--- config.mk ---
export PLATFORM = asap7
export DESIGN_NAME = uart_frame_link
export DESIGN_NICKNAME = d
export VERILOG_FILES = /design/src/rtl/uart_frame_link.sv
export SDC_FILE = /design/constraint.sdc
export NUM_CORES = 1
export LEC_CHECK = 0
export ABC_AREA = 1
export BUFFER_PORTS_ARGS = -buffer_cell BUFx2_ASAP7_75t_R
export CORE_MARGIN = 1
export CORE_UTILIZATION = 57
export CORNER = WC
export DETAILED_ROUTE_END_ITERATION = 6
export PLACE_DENSITY = 0.86
export SLEW_MARGIN = 20
export SYNTH_ARGS = -nofsm -noshare
export SYNTH_HDL_FRONTEND = slang
export SYNTH_SLANG_ARGS = --single-unit
export TNS_END_PERCENT = 30
--- constraint.sdc ---
# times in ps, capacitances in fF
create_clock -name clk -period 515 [get_ports clk]
set_input_delay 25.75 -clock clk [delete_from_list [all_inputs] [get_ports clk]]
set_output_delay 25.75 -clock clk [all_outputs]
set_load 3 [all_outputs]
--- src/rtl/uart_frame_link.sv ---
// uart_frame_link: moves an N_BYTES state word between boards as SYNC/payload/checksum frames
// over a 16x-oversampled 8N1 UART, with refresh resends, link supervision and error counting.
module uart_frame_link #(
    parameter int          N_BYTES     = 2,
    parameter int          DVSR        = 54,
    parameter int          DVSR_BIT    = 7,
    parameter int          FIFO_W      = 2,
    parameter logic [7:0]  SYNC_BYTE   = 8'hA5,
    parameter int          REFRESH_CYC = 1_000_000,
    parameter int          BYTE_TMO    = 20_000,
    parameter int          LINK_TMO    = 4_000_000,
    parameter int          ERR_W       = 8
) (
    input  logic                   clk,
    input  logic                   rst,
    input  logic                   rx,
    input  logic [8*N_BYTES-1:0]   data_in,
    output logic                   tx,
    output logic [8*N_BYTES-1:0]   data_out,
    output logic                   rx_valid,
    output logic                   link_up,
    output logic                   tx_busy,
    output logic [ERR_W-1:0]       err_cnt
);
    localparam int PW  = 8 * N_BYTES;
    localparam int IW  = (N_BYTES > 1) ? $clog2(N_BYTES) : 1;
    localparam int RCW = $clog2(REFRESH_CYC + 1);
    localparam int BTW = $clog2(BYTE_TMO + 1);
    localparam int LTW = $clog2(LINK_TMO + 1);
    localparam int FD  = 2 ** FIFO_W;

    typedef enum logic [1:0] {T_IDLE, T_SYNC, T_DATA, T_CSUM} tstate_t;
    typedef enum logic [1:0] {R_HUNT, R_DATA, R_CSUM} rstate_t;

    logic [DVSR_BIT-1:0] baud_q;
    logic                tick;
    logic [1:0]          rx_sync_q;
    logic                rxs;
    logic                rbusy_q, rdone_q;
    logic [3:0]          rs_q, rn_q, ts_q, tn_q;
    logic [7:0]          rb_q;
    logic                tbusy_q, tx_q;
    logic [9:0]          tsh_q;
    logic [7:0]          rxf_mem [FD];
    logic [7:0]          txf_mem [FD];
    logic [FIFO_W:0]     rxf_wp_q, rxf_rp_q, txf_wp_q, txf_rp_q;
    logic                rx_empty, rd_uart, tx_full, tx_empty, tx_pop, wr_uart;
    logic [7:0]          r_data, w_data, tx_sum;

    assign tick = (baud_q == DVSR_BIT'(DVSR));
    assign rxs  = rx_sync_q[1];
    always_ff @(posedge clk) begin
        if (rst) begin
            baud_q    <= '0;
            rx_sync_q <= 2'b11;
            tx_q      <= 1'b1;
        end else begin
            baud_q    <= tick ? '0 : baud_q + 1'b1;
            rx_sync_q <= {rx_sync_q[0], rx};
            tx_q      <= tsh_q[0];
        end
    end

    // Receiver: start bit confirmed at its middle (7 ticks), then one sample per 16 ticks.
    always_ff @(posedge clk) begin
        if (rst) begin
            rbusy_q <= 1'b0; rdone_q <= 1'b0; rs_q <= '0; rn_q <= '0; rb_q <= '0;
        end else begin
            rdone_q <= 1'b0;
            if (!rbusy_q) begin
                if (!rxs) begin rbusy_q <= 1'b1; rs_q <= '0; rn_q <= '0; end
            end else if (tick) begin
                if (rn_q == 4'd0) begin
                    if (rs_q == 4'd7) begin rs_q <= '0; rn_q <= 4'd1; rbusy_q <= !rxs; end
                    else rs_q <= rs_q + 1'b1;
                end else if (rs_q == 4'd15) begin
                    rs_q <= '0;
                    rn_q <= rn_q + 1'b1;
                    if (rn_q == 4'd9) begin rbusy_q <= 1'b0; rdone_q <= rxs; end
                    else rb_q <= {rxs, rb_q[7:1]};
                end else rs_q <= rs_q + 1'b1;
            end
        end
    end

    // Transmitter: 10-bit frame shifted out LSB first; idles with the shifter all ones.
    assign tx_pop = !tbusy_q && !tx_empty;
    always_ff @(posedge clk) begin
        if (rst) begin
            tbusy_q <= 1'b0; tsh_q <= '1; ts_q <= '0; tn_q <= '0;
        end else if (!tbusy_q) begin
            if (!tx_empty) begin
                tbusy_q <= 1'b1; tsh_q <= {1'b1, txf_mem[txf_rp_q[FIFO_W-1:0]], 1'b0};
                ts_q <= '0; tn_q <= '0;
            end
        end else if (tick) begin
            if (ts_q == 4'd15) begin
                ts_q  <= '0;
                tsh_q <= {1'b1, tsh_q[9:1]};
                if (tn_q == 4'd9) tbusy_q <= 1'b0;
                else tn_q <= tn_q + 1'b1;
            end else ts_q <= ts_q + 1'b1;
        end
    end

    // RX FIFO is drained every cycle, so it never holds more than one byte.
    assign rx_empty = (rxf_wp_q == rxf_rp_q);
    assign rd_uart  = !rx_empty;
    assign r_data   = rxf_mem[rxf_rp_q[FIFO_W-1:0]];
    assign tx_empty = (txf_wp_q == txf_rp_q);
    assign tx_full  = (txf_wp_q[FIFO_W] != txf_rp_q[FIFO_W]) &&
                      (txf_wp_q[FIFO_W-1:0] == txf_rp_q[FIFO_W-1:0]);
    always_ff @(posedge clk) begin
        if (rst) begin
            rxf_wp_q <= '0; rxf_rp_q <= '0; txf_wp_q <= '0; txf_rp_q <= '0;
        end else begin
            if (rdone_q) rxf_wp_q <= rxf_wp_q + 1'b1;
            if (rd_uart) rxf_rp_q <= rxf_rp_q + 1'b1;
            if (wr_uart) txf_wp_q <= txf_wp_q + 1'b1;
            if (tx_pop)  txf_rp_q <= txf_rp_q + 1'b1;
        end
    end
    always_ff @(posedge clk) begin
        if (rdone_q) rxf_mem[rxf_wp_q[FIFO_W-1:0]] <= rb_q;
        if (wr_uart) txf_mem[txf_wp_q[FIFO_W-1:0]] <= w_data;
    end

    tstate_t          tst_q, tst_d;
    logic [IW-1:0]    tidx_q, tidx_d;
    logic [PW-1:0]    snap_q, snap_d;
    logic [RCW-1:0]   refr_q, refr_d;

    always_ff @(posedge clk) begin
        if (rst) begin
            tst_q <= T_IDLE; tidx_q <= '0; snap_q <= '0; refr_q <= '0;
        end else begin
            tst_q <= tst_d; tidx_q <= tidx_d; snap_q <= snap_d; refr_q <= refr_d;
        end
    end

    always_comb begin
        tx_sum = '0;
        for (int i = 0; i < N_BYTES; i++) tx_sum = tx_sum + snap_q[8*i +: 8];
    end

    // Frames are built from the snapshot, so data_in may change freely mid-frame.
    always_comb begin
        tst_d = tst_q; tidx_d = tidx_q; snap_d = snap_q; refr_d = refr_q;
        wr_uart = 1'b0; w_data = SYNC_BYTE;
        case (tst_q)
            T_IDLE: begin
                if (data_in != snap_q || refr_q == RCW'(REFRESH_CYC - 1)) begin
                    tst_d = T_SYNC; snap_d = data_in; refr_d = '0;
                end else refr_d = refr_q + 1'b1;
            end
            T_SYNC: if (!tx_full) begin wr_uart = 1'b1; tst_d = T_DATA; tidx_d = '0; end
            T_DATA: begin
                w_data = snap_q[8*tidx_q +: 8];
                if (!tx_full) begin
                    wr_uart = 1'b1;
                    if (tidx_q == IW'(N_BYTES - 1)) tst_d = T_CSUM;
                    else tidx_d = tidx_q + 1'b1;
                end
            end
            T_CSUM: begin
                w_data = tx_sum;
                if (!tx_full) begin wr_uart = 1'b1; tst_d = T_IDLE; end
            end
            default: tst_d = T_IDLE;
        endcase
    end

    rstate_t          rst_q, rst_d;
    logic [IW-1:0]    ridx_q, ridx_d;
    logic [7:0]       sum_q, sum_d;
    logic [PW-1:0]    shad_q, shad_d, dout_q, dout_d;
    logic [BTW-1:0]   tmo_q, tmo_d;
    logic [LTW-1:0]   ltmr_q, ltmr_d;
    logic             vld_q, vld_d, link_q, link_d, bump_err;
    logic [ERR_W-1:0] err_q, err_d;

    always_ff @(posedge clk) begin
        if (rst) begin
            rst_q <= R_HUNT; ridx_q <= '0; sum_q <= '0; shad_q <= '0; dout_q <= '0;
            tmo_q <= '0; ltmr_q <= '0; vld_q <= 1'b0; link_q <= 1'b0; err_q <= '0;
        end else begin
            rst_q <= rst_d; ridx_q <= ridx_d; sum_q <= sum_d; shad_q <= shad_d; dout_q <= dout_d;
            tmo_q <= tmo_d; ltmr_q <= ltmr_d; vld_q <= vld_d; link_q <= link_d; err_q <= err_d;
        end
    end

    always_comb begin
        rst_d = rst_q; ridx_d = ridx_q; sum_d = sum_q; shad_d = shad_q; dout_d = dout_q;
        tmo_d = tmo_q; ltmr_d = ltmr_q; vld_d = 1'b0; link_d = link_q; err_d = err_q;
        bump_err = 1'b0;
        if (ltmr_q == LTW'(LINK_TMO - 1)) link_d = 1'b0;
        else ltmr_d = ltmr_q + 1'b1;
        if (rd_uart) begin
            case (rst_q)
                R_HUNT: if (r_data == SYNC_BYTE) begin
                    rst_d = R_DATA; ridx_d = '0; sum_d = '0; tmo_d = '0;
                end
                R_DATA: begin
                    shad_d[8*ridx_q +: 8] = r_data;
                    sum_d = sum_q + r_data;
                    tmo_d = '0;
                    if (ridx_q == IW'(N_BYTES - 1)) rst_d = R_CSUM;
                    else ridx_d = ridx_q + 1'b1;
                end
                R_CSUM: begin
                    if (r_data == sum_q) begin
                        dout_d = shad_q; vld_d = 1'b1; ltmr_d = '0; link_d = 1'b1;
                    end else bump_err = 1'b1;
                    rst_d = R_HUNT;
                end
                default: rst_d = R_HUNT;
            endcase
        end else if (rst_q != R_HUNT) begin
            if (tmo_q == BTW'(BYTE_TMO - 1)) begin
                bump_err = 1'b1; rst_d = R_HUNT; shad_d = '0;
            end else tmo_d = tmo_q + 1'b1;
        end
        if (bump_err && err_q != '1) err_d = err_q + 1'b1;
    end

    assign tx       = tx_q;
    assign data_out = dout_q;
    assign rx_valid = vld_q;
    assign link_up  = link_q;
    assign tx_busy  = (tst_q != T_IDLE);
    assign err_cnt  = err_q;
endmodule

======== After elaboration in Yosys (flattened, before gate mapping) ========
Memories as Yosys holds them, arrays and structs flattened. A register that Yosys moved wholly into a read port is not among the register bits.
Cells that the tools add are included.
storage, ports and cells
  output and inout bits ................... 28
  word-level logic and storage cells ...... 227
  input bits .............................. 19
  memories ................................ 2
  memory bits (writable) .................. 64
  bits in registers ....................... 188
memory list
  name     words  width  read ports  clocked after Yosys merged registers in  write ports  line  RTL
  rxf_mem  4      8      1           1                                        1            44    logic [7:0] rxf_mem [FD];
  txf_mem  4      8      1           1                                        1            45    logic [7:0] txf_mem [FD];
cells by class
  bitwise operators ....................... 7
  shifts and indexed selects .............. 3
  reductions and logical operators ........ 34
  eq/ne operators ......................... 41
  add/sub/neg operators ................... 18
  mux-type cells .......................... 92
operators with widths
  cell                     number
  $mux 22                  4
  $mux 4                   19
  $mux 16                  4
  $mux 15                  4
  $mux 10                  4
  $neg 4->34               1
  $shift 8x34->16 const A  1
  $shiftx 8x34->16         1
  $mux 1                   33
  $pmux 8 s2               2
  $pmux 15 s2              1
  $mux 2                   14
  $add 22x1->22 const B    1
  $eq 22x22->1 const B     1
  $ne 2x2->1 const B       11
  $add 20x1->20 const B    1
  $eq 20x20->1 const B     1
  $mux 20                  1
  $add 4x1->4 const B      4
  $add 8x8->8              2
  $bwmux 16                1
  $eq 4x4->1 const B       4
  $ne 16x16->1             1
  $reduce_and 4->1         4
  39 further kinds         75

======== Longest topological paths before layout ========
Gate-level depths: netlist of the first run.
  depth in word-level cells ............... 6
  depth in mapped cells ................... 14
  mapped depth without buffers ............ 12

======== Least setup slack after synthesis of the first run ========
OpenSTA, ideal clock, no wires.
  path kind ............................... reg2reg
  start ................................... register (tool-made name)
  end ..................................... register sum_q[6]
  required time ........................... 485.1 ps
  clock period less this slack ............ 565.9 ps
  slack ................................... -50.9 ps
  setup time .............................. 29.9 ps
  stages on the path, launching flop included .. 15
  data arrival time ....................... 536.0 ps
  path buffers ............................ 3
  cell sequence ........................... DFFHQNx1 > BUFx12f > BUFx12f > BUFx12f > NAND2x2 > AOI21x1 > OAI21x1 > INVx1 > FAx1 > INVx1 > NAND3x1 > AOI21x1 > AOI21x1 > XOR2x2 > OAI21x1
RTL lines
  element               line  RTL
  end signal, assigned  184   rst_q <= R_HUNT; ridx_q <= '0; sum_q <= '0; shad_q <= '0; dout_q <= '0;
  end signal, assigned  187   rst_q <= rst_d; ridx_q <= ridx_d; sum_q <= sum_d; shad_q <= shad_d; dout_q <= dout_d;
  end, declared         175   logic [7:0] sum_q, sum_d;

==> metrics.json, run 1 <==
{
  "status": {
    "outcome": "finished with violations",
    "failed_checks": "negative setup slack"
  },
  "grt": {
    "via_count_of_the_first_global_routing_pass": 13659,
    "globalRouteOverflowTotal": 0,
    "busiest_layer_in_global_routing": "M2",
    "grt_util_m2": 0.227,
    "track_usage": 0.102,
    "grt_max_degree": 39,
    "first_pass_grt_wire_length_mm": 6.26,
    "routing_usage_on_m4": 0.0207,
    "globalRoutem3Util": 0.224
  },
  "routing": {
    "num_vias": 14298,
    "route.antenna.remaining_nets": 0,
    "vias_per_cell": 6.92,
    "detailed_route_iter0_violations": 259,
    "drc_errors": 0,
    "wl_m2_mm": 1.42,
    "wl_m4_um": 281,
    "dr.pass1.iters": 4,
    "routed_wl_mm": 3.78,
    "route.m3.wl_mm": 2.00,
    "drt-wirelength-per-cell_um": 1.83
  },
  "power_and_ir_drop": {
    "power.density_cell_area_mw_per_mm2": 6300,
    "ir_drop_v": 0.00319,
    "p_leak_nw": 3210
  },
  "floorplan": {
    "effective_utilization_at_floorplan": 0.581,
    "chipWidth_um": 21.2,
    "die-area_um2": 450,
    "std_cell_rows": 70,
    "die_height_um": 21.2,
    "floorplan.io_pins": 47,
    "coreArea_um2": 362
  },
  "cells_and_area": {
    "syn2layout_area_growth_pct": 13.4,
    "fillers": 1555,
    "seqCellArea_um2": 74.4,
    "final_layout_size_suffix_gt1_frac": 0.285,
    "utilization": 0.659,
    "num_antenna_cells": 0,
    "area_of_the_multi_input_gates_um2": 120,
    "finalNetCount": 1926
  },
  "cts": {
    "htreeDepth": 2,
    "clock_path_buffers": 3,
    "cts_tree": "done",
    "clock-root-buffer": "BUFx4",
    "worstSkewPairLatency_ps": 140,
    "clk_pin_slew_worst_paths_ps": 22,
    "clock-sinks": 255,
    "cts_buffers": 34
  },
  "critical_path": {
    "critPathLaunchType": "flop",
    "number_of_cell_instances_on_the_worst_register_to_register_path": 13,
    "cpPeakStageDelay_ps": 96,
    "cell_repeated_most_along_the_worst_path": "AOI21x1",
    "timing.critical_path.slowest_stage_cell": "DFFHQNx2",
    "crit_required_ps": 628,
    "critical_path_arrival_ps": 636,
    "timing.critical_path.to_type": "flop",
    "critical_path.max_fanout": 10,
    "timing.setup.critical_path_class": "reg -> reg",
    "timing.critical_path.cells": "BUFx6f > INVx6 > AOI21x1 > NAND2x1 > NAND2x2 > BUFx6f > FAx1 > INVx1 > NAND3x1 > AOI21x1 > AOI21x1 > XOR2x2 > OAI21x1"
  },
  "logic_synthesis": {
    "synthesis.area_um2": 211,
    "yosys.area.top_type": "DFFHQNx1",
    "flip_flop_and_latch_count_after_synthesis": 255,
    "mappedNetlistNets": 1720,
    "synth.top_cells.by_count": "255 x DFFHQNx1, 225 x INVx1, 186 x NOR2x1",
    "synth-seq-area-share": 0.353,
    "synth.area.top_cells": "DFFHQNx1 35%, NOR2x1 7.7%, AOI21x1 6.7%",
    "synthDistinctLibCells": 39,
    "yosysWarnings": 1,
    "synth_async_sr_flop_share": 0,
    "postSynthCellCount": 1697,
    "netlist.area_leader.share": 0.353,
    "yosys.cell_count.top_type": "DFFHQNx1",
    "yosys_most_used_dff": "DFFHQNx1",
    "synthesized_area_per_cell_um2": 0.124
  },
  "min_path": {
    "holdPathStages": 5,
    "hp-class": "in -> reg"
  },
  "timing": {
    "max_freq_ghz": 1.91,
    "min_period_over_period": 1.01,
    "setup_total_negative_slack_ps": -33.5,
    "fin_worst_skew_ps": 13.5,
    "layout_setup_ws_ps": -7.50,
    "layout_min_cycle_time_ps": 523,
    "rsz0062_at_grt": "yes",
    "finalMaxSlewViolations": 0,
    "hold_slack_final_ps": 12.6,
    "final-hold-violation-count": 0,
    "max_slew_margin": 0.280,
    "finalSetupViolations": 12,
    "tightest_slew_ps": 230
  },
  "placement": {
    "detailedPlacementHpwl_mm": 2.71,
    "pre_cts_slack_ps": -13.4,
    "place.gp.congestion": 0.566,
    "numPortBuffers": 46
  },
  "run": {
    "max_cap_violations": 0
  }
}
power breakdown:
| part | total (mW) | switching (mW) | internal [mW] |
|---|---|---|---|
| clock | 0.449 | 0.171 | 0.279 |
| combinational | 0.447 | 0.238 | 0.207 |
| sequential | 0.607 | 0.0414 | 0.565 |
| total | 1.50 | 0.450 | 1.05 |
metal layers:
| metal | vias to the layer above | share of wire |
|---|---|---|
| M1 | 5920 | - |
| M2 | 7711 | 0.38 |
| M3 | 587 | 0.53 |
| M4 | 80 | 0.074 |
| M5 | 0 | 0.021 |
| M6 | 0 | 0 |
| M7 | - | 0 |
per-stage QoR:
stage / std cells / total power [mW] / area (um2)
after CTS: 2060 / 1.49 / 237
after global routing: 2067 / 1.55 / 239
after global placement: 1928 / 1.04 / 222
final: 2067 / 1.50 / 239
after detailed placement: 1928 / 1.04 / 222
after floorplan: 1697 / 0.992 / 211
critical path, delay by kind of cell (launching register included):
kind,cells,cell delay (ps)
buf+inv,4,130
fa+ha+maj,1,45
compound gates,4,85
xor+xnor,1,44
simple gates,3,96
flops,1,96
registers in the layout, summed over array words and instances, names as in the netlist, 4 cells and up, named ones only:
| signal | flops |
|---|---|
| baud_q | 7 |
| data_out | 16 |
| err_cnt | 8 |
| ltmr_q | 22 |
| rb_q | 8 |
| refr_q | 20 |
| rn_q | 4 |
| rs_q | 4 |
| rxf_mem | 32 |
| shad_q | 16 |
| snap_q | 16 |
| sum_q | 8 |
| tmo_q | 15 |
| tn_q | 4 |
| ts_q | 4 |
| tsh_q | 9 |
| txf_mem | 32 |
what timing repair did:
action | 4_1_cts | 5_1_grt
hold buffers | 71 | 0
setup buffers | 1 | 5
endpoints found under the setup margin | 64 | 96
gates resized for setup | 13 | 20
gates cloned | 0 | 0
pin swaps | 5 | 8
hold endpoints to repair | 29 | 0
path summary, 6_finish.rpt:
| path | end | slack, ps | from |
|---|---|---|---|
| setup reg to reg | sum_q[6]$_SDFFE_PP0P_ | -8 | flop |
| hold / removal | tmo_q[10]$_SDFFE_PP0P_ | 13 | rst |
| hold reg to reg | rx_sync_q[1]$_SDFF_PP1_ | 64 | rx_sync_q[0]$_SDFF_PP1_ |
| setup / recovery | sum_q[6]$_SDFFE_PP0P_ | -8 | flop |
cell families (layout without fill, tap and decap cells):
family / count (synthesis) / count (layout) / share of synthesized area
adders and majority gates: 5 / 5 / 0.00450
and+or+nand+nor: 623 / 623 / 0.284
xor gates and xnor gates: 58 / 58 / 0.0442
AOI/OAI and AO/OA: 449 / 449 / 0.231
buffers and inverters: 307 / 537 / 0.0825
DFF: 255 / 255 / 0.353
final cells by class:
type,instances,area share
multi-input combinational,1135,0.502
sequential,255,0.311
timing repair buffer,247,0.0858
inverter,230,0.0433
clock buffer,58,0.0401
tap,140,0.0171
clock inverter,2,0.000611
cell usage in the layout, fill, tap and decap left out, types with 13 or more instances in the layout:
master	synthesis	routed
DFFHQNx1	255	254
INVx1	225	219
BUFx2	63	200
NOR2x1	186	181
NAND2x1	150	142
AO21x1	133	133
AOI21x1	121	121
OAI21x1	120	120
AND3x1	83	82
AND2x2	61	60
OA21x2	46	46
XOR2x2	43	43
OR3x1	37	37
BUFx3	4	32
BUFx8	0	30
NAND3x1	27	26
NAND2x2	14	22
AND4x1	22	22
XNOR2x2	15	15
BUFx6f	1	15
OR2x2	13	13
No activity file was read; power rests on OpenSTA's default activity.
==> run 2: changes to the inputs <==
- RECOVER_POWER: default -> 100
- REMOVE_ABC_BUFFERS: default -> 1
==> run 2 against run 1 <==
Against the previous run:
- clock skew rose by 1.8 ps
- core utilization fell by 0.63 points
- the run still ends with negative setup slack unresolved
- clock-buffer cell count fell by 9
- non-clock buffer count fell by 3
- routed wire length fell by 3.2%
- clock power fell by 11%
- critical path type unchanged
- setup slack got worse by 5.3 ps
==> metrics.json, run 2 (same netlist as run 1, synthesis figures left out) <==
{
  "floorplan": {
    "floorplan.io_pins": 47,
    "die_height_um": 21.2,
    "chipWidth_um": 21.2,
    "coreArea_um2": 362,
    "die-area_um2": 450,
    "std_cell_rows": 70,
    "effective_utilization_at_floorplan": 0.581
  },
  "placement": {
    "numPortBuffers": 46,
    "place.gp.congestion": 0.571,
    "numPlacedInstances": 1921,
    "detailedPlacementHpwl_mm": 2.65,
    "placement.cell_area_um2": 221
  },
  "critical_path": {
    "crit_required_ps": 633,
    "critPathLaunchType": "flop",
    "critical_path.max_fanout": 9,
    "timing.critical_path.slowest_stage_cell": "DFFHQNx2",
    "cp_num_buf_inv": 4,
    "timing.setup.critical_path_class": "reg -> reg",
    "crit_family": "simple AND/OR/NAND/NOR gates",
    "cpPeakStageDelay_ps": 93,
    "critical_path_arrival_ps": 646,
    "timing.critical_path.cells": "BUFx6f > INVx8 > BUFx4f > NOR2x1 > OA21x2 > OAI21x1 > NAND2x1 > NAND2x1 > NOR2x1 > NAND2x2 > BUFx6f > OAI21x1 > AOI21x1",
    "timing.critical_path.to_type": "flop"
  },
  "power_and_ir_drop": {
    "power.density_cell_area_mw_per_mm2": 6100,
    "p_leak_nw": 3170,
    "ir_drop_v": 0.00308
  },
  "routing": {
    "drc_errors": 0,
    "route.antenna.remaining_nets": 0,
    "detailed_route_iter0_violations": 260,
    "dr.pass1.iters": 4,
    "vias_per_cell": 6.91,
    "drt-wirelength-per-cell_um": 1.78,
    "num_vias": 14214,
    "routed_wl_mm": 3.66
  },
  "timing": {
    "layout_min_cycle_time_ps": 528,
    "tightest_slew_ps": 249,
    "finalMaxSlewViolations": 0,
    "rsz0062_at_grt": "yes",
    "fin_worst_skew_ps": 15.4,
    "layout_setup_ws_ps": -12.8,
    "finalSetupViolations": 55,
    "final-hold-violation-count": 0,
    "max_freq_ghz": 1.89,
    "min_period_over_period": 1.02,
    "max_slew_margin": 0.223
  },
  "cts": {
    "clock_path_buffers": 3,
    "htreeDepth": 1,
    "cts_buffers": 31,
    "clk_pin_slew_worst_paths_ps": 24,
    "clock-sinks": 255,
    "clock-root-buffer": "BUFx4",
    "worstSkewPairLatency_ps": 155,
    "cts_tree": "done"
  },
  "cells_and_area": {
    "most-common-layout-cells": "254 x DFFHQNx1, 217 x INVx1, 203 x BUFx2",
    "syn2layout_area_growth_pct": 12.3,
    "finalNetCount": 1920,
    "final_cells": 2057,
    "fillers": 1578,
    "final_layout_size_suffix_gt1_frac": 0.280,
    "design_area_um2": 237,
    "num_antenna_cells": 0,
    "most_common_cell_after_layout_fill_and_taps_aside": "DFFHQNx1"
  },
  "grt": {
    "via_count_of_the_first_global_routing_pass": 13660,
    "first_pass_grt_wire_length_mm": 6.13,
    "globalRouteOverflowTotal": 0,
    "track_usage": 0.0977,
    "grt_max_degree": 39
  },
  "status": {
    "outcome": "finished with violations",
    "failed_checks": "negative setup slack"
  },
  "min_path": {
    "hp-class": "in -> reg"
  },
  "run": {
    "max_cap_violations": 0
  }
}
[run 2: changes by cell type in the layout (fill, tap and decap cells not counted), sizes merged]
cell  change
BUF      -12
INV       +2
[run 2: worst paths after layout]
kind	slack, ps	to	from	cells past startpoint
setup / recovery	-13	data_out[14]$_SDFFE_PP0P_	flop	13
hold / removal	11	rx_sync_q[0]$_SDFF_PP1_	rx	6
setup reg to reg	-13	data_out[14]$_SDFFE_PP0P_	flop	13
hold reg to reg	68	rx_sync_q[1]$_SDFF_PP1_	rx_sync_q[0]$_SDFF_PP1_	1
[run 2: layout make-up]
type / count / area [um2] / area share
clock inverters: 4 / 0.365 / 0.00154
inverters: 230 / 10.4 / 0.0441
clock buffers: 49 / 8.00 / 0.0338
flip-flops and latches: 255 / 74.4 / 0.314
multi-input cells: 1135 / 119 / 0.505
well taps: 140 / 4.08 / 0.0173
repair buffers: 244 / 19.8 / 0.0838
[run 2: through the flow]
step	setup TNS, ps	total power [mW]	util	setup WS, ps	hold slack (ps)
floorplan	-32911	0.976	-	-383	17.1
global placement	-0.893	1.03	0.609	-0.416	67.6
detailed placement	-185	1.04	0.609	-10.6	67.9
CTS	-350	1.44	0.650	-14.4	5.74
global route	-1478	1.49	0.653	-27.8	3.78
finish	-366	1.44	0.653	-12.8	10.8
[run 2: repair_timing]
item,in CTS,in global routing
setup buffers,6,3
endpoints found under the setup margin,69,95
gates cloned,1,2
endpoints found under the hold margin,41,0
pin swaps,10,18
hold buffers,71,0
gates resized for setup,20,27
[run 2: worst register-to-register path, delay by kind of cell, from the launching register on]
kind / cells / stage delay, ps
compound gates: 4 / 113
simple gates: 5 / 146
flops: 1 / 93
buf+inv: 4 / 140
[run 2: power by group]
part	internal, mW	total (mW)	switching (mW)
sequential	0.564	0.606	0.0408
clock	0.235	0.400	0.165
combinational	0.200	0.437	0.236
total	0.999	1.44	0.442
[run 2: per-layer routing]
layer	share of wire	global-route usage	wire [um]
M2	0.38	0.220	1390
M3	0.53	0.217	1930
M4	0.070	0.0166	255
M5	0.022	0.0156	79
M6	0	0	0
M7	0	0	0
==> run 3: changes to the inputs <==
- SKIP_LAST_GASP: default -> 1
==> run 3 against run 2 <==
Against the previous run:
- die area is the same
- flip-flop and latch count stayed put
- sequential power about the same
- hold slack got worse by 0.63 ps
- largest power group unchanged
- clock skew shrank 0.70 ps
- highest routed layer unchanged
- global-route usage barely moved
- critical path type unchanged
- setup slack worse by 1.8 ps
- the run still ends with negative setup slack unresolved
- non-clock buffer count fell by 1
==> metrics.json, run 3 (same netlist as run 1, synthesis figures left out) <==
{
  "status": {
    "outcome": "finished with violations",
    "failed_checks": "negative setup slack"
  },
  "cts": {
    "cts_buffers": 31,
    "clock-sinks": 255,
    "clk_pin_slew_worst_paths_ps": 24,
    "clock-root-buffer": "BUFx4",
    "worstSkewPairLatency_ps": 155,
    "htreeDepth": 1,
    "clock_path_buffers": 3,
    "cts_tree": "done"
  },
  "critical_path": {
    "regToRegSetupSlack_ps": -15,
    "critPathLaunchType": "flop",
    "worst_reg2reg_endpoint": "sum_q[6]$_SDFFE_PP0P_",
    "cell_repeated_most_along_the_worst_path": "AOI21x1",
    "critical_path_arrival_ps": 651,
    "crit_required_ps": 637,
    "number_of_cell_instances_on_the_worst_register_to_register_path": 13,
    "timing.critical_path.slowest_stage_cell": "DFFHQNx2",
    "cpPeakStageDelay_ps": 93,
    "crit_family": "buffers and inverters",
    "cp_num_buf_inv": 4,
    "timing.critical_path.to_type": "flop",
    "timing.setup.critical_path_class": "reg -> reg",
    "timing.critical_path.cells": "BUFx6f > BUFx3 > NAND2x1 > AOI21x1 > OAI21x1 > INVx2 > FAx1 > INVx1 > NAND3x1 > AOI21x1 > AOI21x1 > XOR2x2 > OAI21x1",
    "critical_path.max_fanout": 8
  },
  "timing": {
    "min_period_over_period": 1.03,
    "rsz0062_at_grt": "yes",
    "setup_total_negative_slack_ps": -536,
    "finalMaxSlewViolations": 0,
    "layout_min_cycle_time_ps": 530,
    "finalSetupViolations": 67,
    "max_freq_ghz": 1.89,
    "fin_worst_skew_ps": 14.7,
    "final-hold-violation-count": 0,
    "max_slew_margin": 0.219,
    "tightest_slew_ps": 250,
    "layout_setup_ws_ps": -14.6
  },
  "routing": {
    "dr.pass1.iters": 4,
    "num_vias": 14242,
    "route.m3.wl_mm": 1.93,
    "routed_wl_mm": 3.65,
    "drt-wirelength-per-cell_um": 1.77,
    "highest_layer": "M5",
    "wl_m4_um": 246,
    "drc_errors": 0,
    "route.antenna.remaining_nets": 0,
    "detailed_route_iter0_violations": 286,
    "wl_m2_mm": 1.39,
    "vias_per_cell": 6.93
  },
  "grt": {
    "track_usage": 0.0972,
    "via_count_of_the_first_global_routing_pass": 13674,
    "first_pass_grt_wire_length_mm": 6.12,
    "grt_max_degree": 39,
    "globalRouteOverflowTotal": 0
  },
  "run": {
    "max_cap_violations": 0
  },
  "floorplan": {
    "die-area_um2": 450,
    "floorplan.io_pins": 47,
    "die_height_um": 21.2,
    "chipWidth_um": 21.2,
    "effective_utilization_at_floorplan": 0.581,
    "coreArea_um2": 362,
    "std_cell_rows": 70
  },
  "power_and_ir_drop": {
    "pwr-share-comb": 0.302,
    "internal_power_mw": 0.999,
    "share_seq_of_total_power": 0.420,
    "switching_share": 0.305,
    "power.density_cell_area_mw_per_mm2": 6110,
    "ir_drop_v": 0.00308,
    "power_frac_clock": 0.277,
    "p_leak_nw": 3150,
    "switchingPower_mw": 0.440
  },
  "min_path": {
    "holdPathStages": 6,
    "min_to": "rx_sync_q[0]$_SDFF_PP1_",
    "hp-class": "in -> reg",
    "hold_start": "rx"
  },
  "placement": {
    "detailedPlacementHpwl_mm": 2.65,
    "numPortBuffers": 46,
    "place.gp.congestion": 0.571
  },
  "cells_and_area": {
    "final_layout_size_suffix_gt1_frac": 0.274,
    "most_common_cell_after_layout_fill_and_taps_aside": "DFFHQNx1",
    "num_antenna_cells": 0,
    "syn2layout_area_growth_pct": 12.1,
    "most-common-layout-cells": "254 x DFFHQNx1, 222 x INVx1, 206 x BUFx2",
    "finalNetCount": 1919,
    "utilization": 0.652
  }
}
==> run 3: cell types whose count changed in the layout (fill, tap and decap cells not counted), sizes merged <==
cell / delta
BUF: -1
==> run 3: cell type report <==
cell class | count | area (um2)
clock buffer | 49 | 8.00
fill | 1583 | 126
timing repair buffer | 243 | 19.8
sequential | 255 | 74.4
clock inverter | 4 | 0.365
multi-input combinational | 1135 | 119
tap | 140 | 4.08
inverter | 230 | 10.3
==> run 3: worst register-to-register path: cells and delay by family, from the launching register on <==
kind | cells | stage delay, ps
buffers and inverters | 4 | 137
AO/OA/AOI/OAI | 5 | 123
flip-flops | 1 | 93
AND/OR/NAND/NOR | 2 | 52
adder cells (fa/ha/maj) | 1 | 50
XOR/XNOR | 1 | 44
==> run 3: power groups by stage <==
stage | clock, mW | combinational [mW] | sequential (mW)
after floorplan | 0 | 0.343 | 0.634
after global placement | 0 | 0.414 | 0.620
after detailed placement | 0 | 0.421 | 0.621
after CTS | 0.403 | 0.432 | 0.605
after global routing | 0.419 | 0.456 | 0.609
final | 0.400 | 0.436 | 0.606
==> run 3: metrics by stage <==
step / power [mW] / instances / setup slack, ps / hold slack, ps / instance area (um2)
4_1_cts: 1.44 / 2053 / -17.4 / 1.48 / 235
2_1_floorplan: 0.976 / 1620 / -383 / 17.1 / 203
6_report: 1.44 / 2056 / -14.6 / 10.2 / 236
3_5_place_dp: 1.04 / 1921 / -10.6 / 67.9 / 221
5_1_grt: 1.48 / 2056 / -30.5 / 0.393 / 236
3_3_place_gp: 1.03 / 1921 / -0.416 / 67.6 / 221
==> run 3: how the worst max path moves through the flow <==
stage / end / slack [ps] / cells after the start
after detailed placement: err_cnt[1]$_SDFFE_PP0P_ / -11 / 14
after CTS: ltmr_q[21]$_SDFF_PP0_ / -17 / 14
after floorplan: ltmr_q[11]$_SDFF_PP0_ / -383 / 11
after global placement: err_cnt[0]$_SDFFE_PP0P_ / -0.4 / 14
after global routing: tmo_q[2]$_SDFFE_PP0P_ / -30 / 11
final: sum_q[6]$_SDFFE_PP0P_ / -15 / 13
==> run 3: per-layer routing <==
| layer | global-route usage | vias up |
|---|---|---|
| M1 | - | 5902 |
| M2 | 0.219 | 7702 |
| M3 | 0.215 | 565 |
| M4 | 0.0169 | 73 |
| M5 | 0.0163 | 0 |
| M6 | 0 | 0 |
| M7 | 0 | - |
==> run 3: timing repair <==
| action | in CTS | in global routing |
|---|---|---|
| pin swaps | 8 | 9 |
| endpoints found under the hold margin | 41 | 0 |
| endpoints found under the setup margin | 69 | 102 |
| resized for setup | 10 | 19 |
| setup buffers | 6 | 1 |
| gates cloned | 1 | 2 |
| hold buffers | 72 | 0 |
